**config.mk**
```make
export PLATFORM = ihp-sg13g2
export DESIGN_NAME = control_pipeline
export DESIGN_NICKNAME = d
export VERILOG_FILES = /design/src/rtl/riscv_ctrl_pkg.sv /design/src/rtl/ctrl_decode.sv /design/src/rtl/control_pipeline.sv
export SDC_FILE = /design/constraint.sdc
export NUM_CORES = 1
export LEC_CHECK = 0
export ABC_CLOCK_PERIOD_IN_PS = 1900
export BUFFER_PORTS_ARGS = -buffer_cell sg13g2_buf_2
export CAP_MARGIN = 20
export CORE_MARGIN = 22
export CORE_UTILIZATION = 33
export CTS_BUF_LIST = sg13g2_buf_4 sg13g2_buf_8 sg13g2_buf_16
export CTS_CLUSTER_SIZE = 5
export DETAILED_ROUTE_END_ITERATION = 6
export PLACE_DENSITY = 0.61
export RECOVER_POWER = 50
export SYNTH_ARGS = -nofsm -noshare
export SYNTH_HDL_FRONTEND = slang
export SYNTH_SLANG_ARGS = --single-unit
```
**constraint.sdc**
```tcl
create_clock -name clk -period 1.9 [get_ports clk]
set_clock_uncertainty 0.05 [all_clocks]
set_input_delay 0.38 -clock clk [delete_from_list [all_inputs] [get_ports clk]]
set_output_delay 0.38 -clock clk [all_outputs]
set_load 0.005 [all_outputs]
```
**src/rtl/riscv_ctrl_pkg.sv**
```systemverilog
// Shared opcode constants, control encodings and the control-bundle records
// used by the decoder and the ID/EX/MEM/WB control pipeline.
package riscv_ctrl_pkg;

  localparam logic [6:0] OP_LOAD   = 7'b0000011;
  localparam logic [6:0] OP_STORE  = 7'b0100011;
  localparam logic [6:0] OP_R      = 7'b0110011;
  localparam logic [6:0] OP_I_ALU  = 7'b0010011;
  localparam logic [6:0] OP_BRANCH = 7'b1100011;
  localparam logic [6:0] OP_JAL    = 7'b1101111;
  localparam logic [6:0] OP_JALR   = 7'b1100111;
  localparam logic [6:0] OP_LUI    = 7'b0110111;
  localparam logic [6:0] OP_AUIPC  = 7'b0010111;

  typedef enum logic [2:0] {
    IMM_I = 3'b000,
    IMM_S = 3'b001,
    IMM_B = 3'b010,
    IMM_J = 3'b011,
    IMM_U = 3'b100
  } imm_src_t;

  typedef enum logic [1:0] {
    RES_ALU = 2'b00,
    RES_MEM = 2'b01,
    RES_PC4 = 2'b10,
    RES_IMM = 2'b11
  } result_src_t;

  typedef enum logic [1:0] {
    ALUOP_ADD    = 2'b00,
    ALUOP_BRANCH = 2'b01,
    ALUOP_FUNCT  = 2'b10
  } alu_op_t;

  typedef struct packed {
    logic        reg_write;
    logic        mem_write;
    logic        alu_src;
    logic        branch;
    logic        jump;
    logic        jalr;
    logic        illegal;
    result_src_t result_src;
    alu_op_t     alu_op;
  } ctrl_bundle_t;

  typedef struct packed {
    logic        reg_write;
    logic        mem_write;
    result_src_t result_src;
  } mem_ctrl_t;

  localparam ctrl_bundle_t CTRL_BUBBLE  = '0;
  localparam ctrl_bundle_t CTRL_ILLEGAL = '{illegal: 1'b1, result_src: RES_ALU,
                                            alu_op: ALUOP_ADD, default: 1'b0};

endpackage

```
**src/rtl/ctrl_decode.sv**
```systemverilog
// Combinational main decoder: opcode -> control bundle and immediate format.
// With EXT_EN=0 the jump/upper-immediate opcodes fall through to illegal.
module ctrl_decode
  import riscv_ctrl_pkg::*;
#(
  parameter int EXT_EN = 1
) (
  input  logic [6:0]   op_i,
  output ctrl_bundle_t ctrl_o,
  output logic [2:0]   imm_src_o
);

  ctrl_bundle_t dec_ctrl;
  imm_src_t     dec_imm;
  logic         ext_on;

  assign ext_on = (EXT_EN != 0);

  // Opcode decode; every recognised opcode starts from an all-zero bundle.
  always_comb begin
    dec_ctrl = CTRL_ILLEGAL;
    dec_imm  = IMM_I;
    case (op_i)
      OP_LOAD: begin
        dec_ctrl            = CTRL_BUBBLE;
        dec_ctrl.reg_write  = 1'b1;
        dec_ctrl.alu_src    = 1'b1;
        dec_ctrl.result_src = RES_MEM;
      end
      OP_STORE: begin
        dec_ctrl           = CTRL_BUBBLE;
        dec_ctrl.mem_write = 1'b1;
        dec_ctrl.alu_src   = 1'b1;
        dec_imm            = IMM_S;
      end
      OP_R: begin
        dec_ctrl           = CTRL_BUBBLE;
        dec_ctrl.reg_write = 1'b1;
        dec_ctrl.alu_op    = ALUOP_FUNCT;
      end
      OP_I_ALU: begin
        dec_ctrl           = CTRL_BUBBLE;
        dec_ctrl.reg_write = 1'b1;
        dec_ctrl.alu_src   = 1'b1;
        dec_ctrl.alu_op    = ALUOP_FUNCT;
      end
      OP_BRANCH: begin
        dec_ctrl        = CTRL_BUBBLE;
        dec_ctrl.branch = 1'b1;
        dec_ctrl.alu_op = ALUOP_BRANCH;
        dec_imm         = IMM_B;
      end
      OP_JAL: begin
        if (ext_on) begin
          dec_ctrl            = CTRL_BUBBLE;
          dec_ctrl.reg_write  = 1'b1;
          dec_ctrl.jump       = 1'b1;
          dec_ctrl.result_src = RES_PC4;
          dec_imm             = IMM_J;
        end else begin
          dec_ctrl = CTRL_ILLEGAL;
        end
      end
      OP_JALR: begin
        if (ext_on) begin
          dec_ctrl            = CTRL_BUBBLE;
          dec_ctrl.reg_write  = 1'b1;
          dec_ctrl.alu_src    = 1'b1;
          dec_ctrl.jump       = 1'b1;
          dec_ctrl.jalr       = 1'b1;
          dec_ctrl.result_src = RES_PC4;
        end else begin
          dec_ctrl = CTRL_ILLEGAL;
        end
      end
      OP_LUI, OP_AUIPC: begin
        if (ext_on) begin
          dec_ctrl            = CTRL_BUBBLE;
          dec_ctrl.reg_write  = 1'b1;
          dec_ctrl.alu_src    = 1'b1;
          dec_ctrl.result_src = (op_i == OP_LUI) ? RES_IMM : RES_ALU;
          dec_imm             = IMM_U;
        end else begin
          dec_ctrl = CTRL_ILLEGAL;
        end
      end
      default: begin
        dec_ctrl = CTRL_ILLEGAL;
        dec_imm  = IMM_I;
      end
    endcase
  end

  assign ctrl_o    = dec_ctrl;
  assign imm_src_o = dec_imm;

endmodule

```
**src/rtl/control_pipeline.sv**
```systemverilog
// ID/EX, EX/MEM and MEM/WB control registers around ctrl_decode, plus a
// saturating count of illegal opcodes entering EX.
module control_pipeline
  import riscv_ctrl_pkg::*;
#(
  parameter int EXT_EN   = 1,
  parameter int ALU_OP_W = 2
) (
  input  logic                clk,
  input  logic                rst,
  input  logic [6:0]          op_d,
  input  logic                stall_e,
  input  logic                flush_e,
  output logic [2:0]          imm_src_d,
  output logic                reg_write_e,
  output logic                mem_write_e,
  output logic                alu_src_e,
  output logic                branch_e,
  output logic                jump_e,
  output logic                jalr_e,
  output logic                illegal_e,
  output logic [1:0]          result_src_e,
  output logic [ALU_OP_W-1:0] alu_op_e,
  output logic                reg_write_m,
  output logic                mem_write_m,
  output logic [1:0]          result_src_m,
  output logic                reg_write_w,
  output logic [1:0]          result_src_w,
  output logic [7:0]          illegal_cnt
);

  ctrl_bundle_t dec_ctrl;
  ctrl_bundle_t ex_q, ex_d;
  mem_ctrl_t    mem_q, mem_d;
  logic         wb_rw_q, wb_rw_d;
  logic [1:0]   wb_rs_q, wb_rs_d;
  logic [7:0]   cnt_q, cnt_d;
  logic         capture;

  ctrl_decode #(.EXT_EN(EXT_EN)) u_decode (
    .op_i      (op_d),
    .ctrl_o    (dec_ctrl),
    .imm_src_o (imm_src_d)
  );

  assign capture = !flush_e && !stall_e;

  // Next-state: flush beats stall; a stalled EX sends a bubble downstream.
  always_comb begin
    ex_d    = ex_q;
    mem_d   = mem_q;
    wb_rw_d = mem_q.reg_write;
    wb_rs_d = mem_q.result_src;
    cnt_d   = cnt_q;
    if (flush_e) begin
      ex_d = CTRL_BUBBLE;
    end else if (stall_e) begin
      ex_d = ex_q;
    end else begin
      ex_d = dec_ctrl;
    end
    if (stall_e) begin
      mem_d = '0;
    end else begin
      mem_d = '{reg_write: ex_q.reg_write, mem_write: ex_q.mem_write,
                result_src: ex_q.result_src};
    end
    if (capture && dec_ctrl.illegal && (cnt_q != 8'd255)) begin
      cnt_d = cnt_q + 8'd1;
    end else begin
      cnt_d = cnt_q;
    end
  end

  // Pipeline and counter state registers with synchronous reset.
  always_ff @(posedge clk) begin
    if (rst) begin
      ex_q    <= CTRL_BUBBLE;
      mem_q   <= '0;
      wb_rw_q <= 1'b0;
      wb_rs_q <= 2'b00;
      cnt_q   <= 8'd0;
    end else begin
      ex_q    <= ex_d;
      mem_q   <= mem_d;
      wb_rw_q <= wb_rw_d;
      wb_rs_q <= wb_rs_d;
      cnt_q   <= cnt_d;
    end
  end

  assign reg_write_e  = ex_q.reg_write;
  assign mem_write_e  = ex_q.mem_write;
  assign alu_src_e    = ex_q.alu_src;
  assign branch_e     = ex_q.branch;
  assign jump_e       = ex_q.jump;
  assign jalr_e       = ex_q.jalr;
  assign illegal_e    = ex_q.illegal;
  assign result_src_e = ex_q.result_src;
  assign alu_op_e     = ALU_OP_W'(ex_q.alu_op);
  assign reg_write_m  = mem_q.reg_write;
  assign mem_write_m  = mem_q.mem_write;
  assign result_src_m = mem_q.result_src;
  assign reg_write_w  = wb_rw_q;
  assign result_src_w = wb_rs_q;
  assign illegal_cnt  = cnt_q;

endmodule
```
==> results of run 1 <==
==> flip-flops by register name, summed over array words and instances (netlist names), 2 cells and up <==
register	flops
alu_op_e	2
illegal_cnt	8
result_src_e	2
result_src_m	2
result_src_w	2
==> through the flow <==
step / setup WS (ps) / instance area, µm² / utilization, % / hold slack (ps)
final: 319 / 2810 / 43.2 / 222
after global routing: 256 / 2810 / 43.2 / 234
after CTS: 329 / 2860 / 43.9 / 226
after detailed placement: 252 / 2770 / 42.5 / 212
after global placement: 268 / 2770 / 42.5 / 211
after floorplan: 458 / 2430 / - / 215
==> metal layers <==
metal   vias to the layer above  wire length [µm]  GRT usage, %
Metal5                        -                 0             0
Metal4                        0                15             0
Metal3                        6              2110          6.77
Metal2                      451              2250          8.81
Metal1                      609                 -             -
==> cells in the mapped netlist, types with 2 or more instances <==
| library cell | n |
|---|---|
| buf_1 | 5 |
| inv_1 | 7 |
| nor3_1 | 11 |
| dfrbpq_1 | 25 |
| or2_1 | 4 |
| a22oi_1 | 2 |
| o21ai_1 | 3 |
| nand2_1 | 6 |
| and2_1 | 4 |
| nand2b_1 | 2 |
| nand3_1 | 9 |
| mux2_1 | 4 |
| nor4_1 | 6 |
| a21oi_1 | 9 |
| a221oi_1 | 2 |
| nor2b_1 | 7 |
| nand4_1 | 2 |
| a21o_1 | 3 |
| nor2_1 | 18 |
| nand3b_1 | 2 |
==> power by group <==
group | switching, mW | internal, mW
clock | 0.117 | 0.102
combinational | 0.0383 | 0.0218
sequential | 0.00285 | 0.717
total | 0.158 | 0.841
==> cell type report <==
class	instances	area, µm²
Tie cell	25	181
Multi-Input combinational cell	95	907
Timing Repair Buffer	47	367
Sequential cell	25	1220
Clock inverter	3	16.3
Fill cell	416	3700
Inverter	8	45.4
Clock buffer	5	72.6
==> kinds of logic after synthesis <==
family | Yosys count | share of synthesized area [%]
DFF | 25 | 54.3
AOI/OAI and AO/OA | 19 | 8.77
and+or+nand+nor | 72 | 28.3
other | 1 | 0.322
buffers and inverters | 15 | 5.07
muxes | 4 | 3.22
==> worst max-delay path, delay by kind of cell <==
kind                   cells  cell delay, ps
buffers and inverters      2             190
AOI/OAI and AO/OA          1              50
and+or+nand+nor            3             540
==> path summary, 6_finish.rpt <==
check | cells past startpoint | endpoint | slack [ps] | start
setup / recovery | 6 | imm_src_d[1] | 320 | op_d[4]
hold / removal | 1 | result_src_w[0]$_SDFF_PP0_ | 220 | result_src_m[0]$_SDFF_PP0_
setup reg to reg | 5 | illegal_cnt[3]$_SDFFE_PP0P_ | 700 | illegal_cnt[3]$_SDFFE_PP0P_
hold reg to reg | 1 | result_src_w[0]$_SDFF_PP0_ | 220 | result_src_m[0]$_SDFF_PP0_
==> cell usage in the layout, fill, tap and decap left out, types with 7 or more instances in the layout <==
master    instances
nor3_1           11
dfrbpq_1         25
nor2_1           18
nand3_1           9
a21oi_1           9
inv_1            10
tiehi            25
buf_2            14
nor2b_1           7
buf_1            33
==> impl_metrics.tcl, run 1 <==
set metrics [dict create \
    die_h_um 127 \
    path_clk_slew_ps 50 \
    wl_um 4370 \
    chipWidth_um 127 \
    path_common_cell "buf_2" \
    clk_latency_ps 190 \
    fin_crit_ps 1580 \
    drv_fanout 0 \
    grt_max_degree 9 \
    die_area_mm2 0.0160 \
    leakagePower_nw 238 \
    dp.cells 200 \
    crit_fanout 7 \
    power_mw 0.999 \
    hold_viol_final 0 \
    syn_area_mm2 0.00225 \
    cp-end-kind "output pin" \
    ios 40 \
    post_drt_wl_per_cell_um 21.0 \
    vias 1066 \
    cp_slowest_cell "nand3b_1" \
    synth_top_area_share_pct 54.3 \
    place_hpwl_um 3540 \
    finalCritPeriodShare_pct 83.2 \
    n_antenna_cell 0 \
    tightest_slew_ps 264 \
    yosys_warnings 1 \
    rsz0062_at_grt "false" \
    crit_arrival_ps 1150 \
    fin_cells 208 \
    rows 21 \
    outcome "complete, no violations" \
    cts_root_buf "buf_4" \
    finalMaxSlewViolations 0 \
    n_tap_cell 0 \
    required_ps 1470 \
    h-tree-depth 2 \
    syn_to_final_growth_pct 24.9 \
    initial_utilization_pct 34.6 \
    crit_type "in -> out" \
    fmax_mhz 633 \
    synth_top_area_cell "dfrbpq_1" \
    cellPowerDensity_mw_per_mm2 355 \
    synthCells 136 \
    antenna_left 0 \
    crit_chain "buf_2, nand3b_1, nor2_1, nand2_1, o21ai_1, buf_2" \
    grt_pass1_vias 1092 \
    final.setup.tns_ps 0 \
    vdd_drop_max_mv 1.89 \
    yosys_register_bits 25 \
    cts_hold_buf 0 \
    drtIter0Drc 41 \
    dr.pass1.iters 4 \
    drt-vias-per-instance 5.13 \
    place.gp.congestion 0.526 \
    synthTopCellsByArea "dfrbpq_1 54%, nor2_1 5.8%, nor3_1 4.4%" \
    ys.flop_type "dfrbpq_1" \
    track_usage_pct 3.84 \
    synth_cell_types 25 \
    drive_gt1_share_pct 9.62 \
    cts_tree "built" \
    worst_setup_path_start_kind "input port" \
    post_cts_resized 0 \
    coreArea_mm2 0.00652 \
    port_buffers 39 \
    antenna_found_initial 0 \
    setup_viol 0 \
    nets 218 \
    grt_overflow 0 \
    clockBufferDepth 2 \
    slowest_delay_ps 260 \
    slew-limit-headroom_pct 89.5 \
    cts.sink_count 25 \
    avgSynthCellArea_um2 16.6 \
    grt_pass1_wl_um 6670 \
    seq_area_frac_synth_pct 54.3 \
    hold_path_class "reg -> reg" \
    drv_cap 0 \
    cts_setup_buffers 0 \
    drc 0 \
    numCtsBuffers 5 \
]
No activity file was read; power rests on OpenSTA's default activity.
==> run 2: changes to the inputs <==
ABC_AREA = 1   (was default)
ABC_CLOCK_PERIOD_IN_PS = 1500   (was 1900)
clock period = 1.5 ns   (was 1.9 ns; I/O delays follow)
==> impl_metrics.tcl, run 2 <==
set metrics [dict create \
    outcome "complete, no violations" \
    clk_latency_ps 190 \
    crit_start "op_d[0]" \
    rows 22 \
    finalCritPeriodShare_pct 88.1 \
    synthTopCellsByCount "25 x dfrbpq_1, 22 x inv_1, 22 x nand2_1, 17 x nor2_1, 13 x a21oi_1" \
    rsz0062_at_grt "false" \
    ios 40 \
    post_drt_wl_per_cell_um 19.9 \
    final_cell_mix "25 x inv_1, 25 x dfrbpq_1, 25 x tiehi" \
    synthCells 162 \
    drive_gt1_share_pct 16.7 \
    vdd_drop_max_mv 4.49 \
    syn_area_mm2 0.00238 \
    hold_path_class "reg -> reg" \
    drc 0 \
    numCtsBuffers 5 \
    grt_max_degree 9 \
    antenna_found_initial 0 \
    port_buffers 39 \
    required_ps 1150 \
    finalMaxSlewViolations 0 \
    avgSynthCellArea_um2 14.7 \
    cellPowerDensity_mw_per_mm2 432 \
    seq_area_frac_synth_pct 51.5 \
    crit_family "simple AND/OR/NAND/NOR gates" \
    slew-limit-headroom_pct 89.8 \
    tightest_slew_ps 255 \
    largest_register_ffs 8 \
    synthTopCellsByArea "dfrbpq_1 51%, nand2_1 6.7%, nor2_1 5.2%" \
    setup_slack_ps 178 \
    yosys_warnings 1 \
    vias 1172 \
    r2r-start "illegal_cnt[0]$_SDFFE_PP0P_" \
    wl_um 4640 \
    synth_top_area_cell "dfrbpq_1" \
    ys.flop_type "dfrbpq_1" \
    crit_fanout 5 \
    fin_crit_ps 1320 \
    antenna_left 0 \
    post-synth-top-count-cell "dfrbpq_1" \
    synth_cell_types 20 \
    post-place-ws_ps 131 \
    drv_cap 0 \
    nets 243 \
    yosys_register_bits 25 \
    crit_arrival_ps 970 \
    place_hpwl_um 3770 \
    die_area_mm2 0.0166 \
    track_usage_pct 4.16 \
    cts_setup_buffers 0 \
    syn_to_final_growth_pct 24.3 \
    path_clk_slew_ps 40 \
    final.setup.tns_ps 0 \
    grt_overflow 0 \
    hold_viol_final 0 \
    drtIter0Drc 44 \
    cp-end-kind "output pin" \
    slowest_delay_ps 130 \
    cts.sink_count 25 \
    initial_utilization_pct 33.9 \
    drv_fanout 0 \
    grt_pass1_vias 1239 \
    cp_slowest_cell "nand2_1" \
    chipWidth_um 129 \
    leakagePower_nw 256 \
    synth_top_area_share_pct 51.5 \
    h-tree-depth 2 \
    place.gp.congestion 0.507 \
    cts_hold_buf 0 \
    n_antenna_cell 0 \
    crit_chain "buf_2, nand2_2, nor3_2, nand2_1, inv_1, nand2b_1, nand2_1, buf_2" \
    setup_viol 0 \
    n_tap_cell 0 \
    fmax_mhz 756 \
    cts_root_buf "buf_4" \
    worstHoldStart "result_src_m[1]$_SDFF_PP0_" \
    rrSetupSlack_ps 270 \
    worst_setup_path_start_kind "input port" \
    cp.buffers_inverters 3 \
    drt-vias-per-instance 5.03 \
    coreArea_mm2 0.00703 \
    die_h_um 129 \
    dr.pass1.iters 4 \
    cts_tree "built" \
    grt_pass1_wl_um 7420 \
    post_cts_resized 0 \
    crit_type "in -> out" \
    clockBufferDepth 2 \
]
[run 2: cell count changes after synthesis, moves of 3 or more]
cell and delta:
and2_1 -4, or2_1 -4, nor4_1 -6, mux2_1 -4, inv_1 +15, nand2_1 +16, a21oi_1 +4, nand2_2 +7
nor2_2 +4, o21ai_1 +4, and3_1 +3, nor3_2 +3, a21o_1 -3
[run 2: worst paths after layout]
kind,endpoint,cells after the start
max,imm_src_d[0],8
min,result_src_w[1]$_SDFF_PP0_,1
max reg2reg,illegal_cnt[4]$_SDFFE_PP0P_,10
min reg2reg,result_src_w[1]$_SDFF_PP0_,1
[run 2: area by class of cell]
| type | instances | area, µm² |
|---|---|---|
| Fill cell | 482 | 4070 |
| Sequential cell | 25 | 1220 |
| Multi-Input combinational cell | 109 | 987 |
| Timing Repair Buffer | 42 | 337 |
| Tie cell | 25 | 181 |
| Inverter | 24 | 138 |
| Clock buffer | 5 | 72.6 |
| Clock inverter | 3 | 16.3 |
[run 2: layer usage]
metal / up-vias / global-route usage (%) / routed length, µm
Metal3: 13 / 6.55 / 2110
Metal5: - / 0 / 0
Metal2: 503 / 10.6 / 2400
Metal1: 656 / - / -
Metal4: 0 / 0 / 125
[run 2: power by group]
group	internal (mW)	switching [mW]	total, mW
registers	0.911	0.00569	0.917
clock network	0.130	0.153	0.283
logic	0.0270	0.0501	0.0771
total	1.07	0.209	1.28
[run 2: cell families after synthesis]
family                    share of synthesized area (%)
xor gates and xnor gates                           1.22
buffers and inverters                              6.71
and+or+nand+nor                                    32.0
other                                             0.305
DFF                                                51.5
AOI/OAI and AO/OA                                  8.24
[run 2: stage by stage]
| stage | instance area, µm² | power [mW] | hold WS [ps] | cells | utilization, % |
|---|---|---|---|---|---|
| 2_1_floorplan | 2550 | 0.974 | 212 | 186 | - |
| 3_3_place_gp | 2910 | 1.01 | 211 | 225 | 41.4 |
| 3_5_place_dp | 2910 | 1.01 | 213 | 225 | 41.4 |
| 4_1_cts | 3000 | 1.29 | 212 | 233 | 42.6 |
| 5_1_grt | 2960 | 1.32 | 238 | 233 | 42.1 |
| 6_report | 2960 | 1.28 | 222 | 233 | 42.1 |
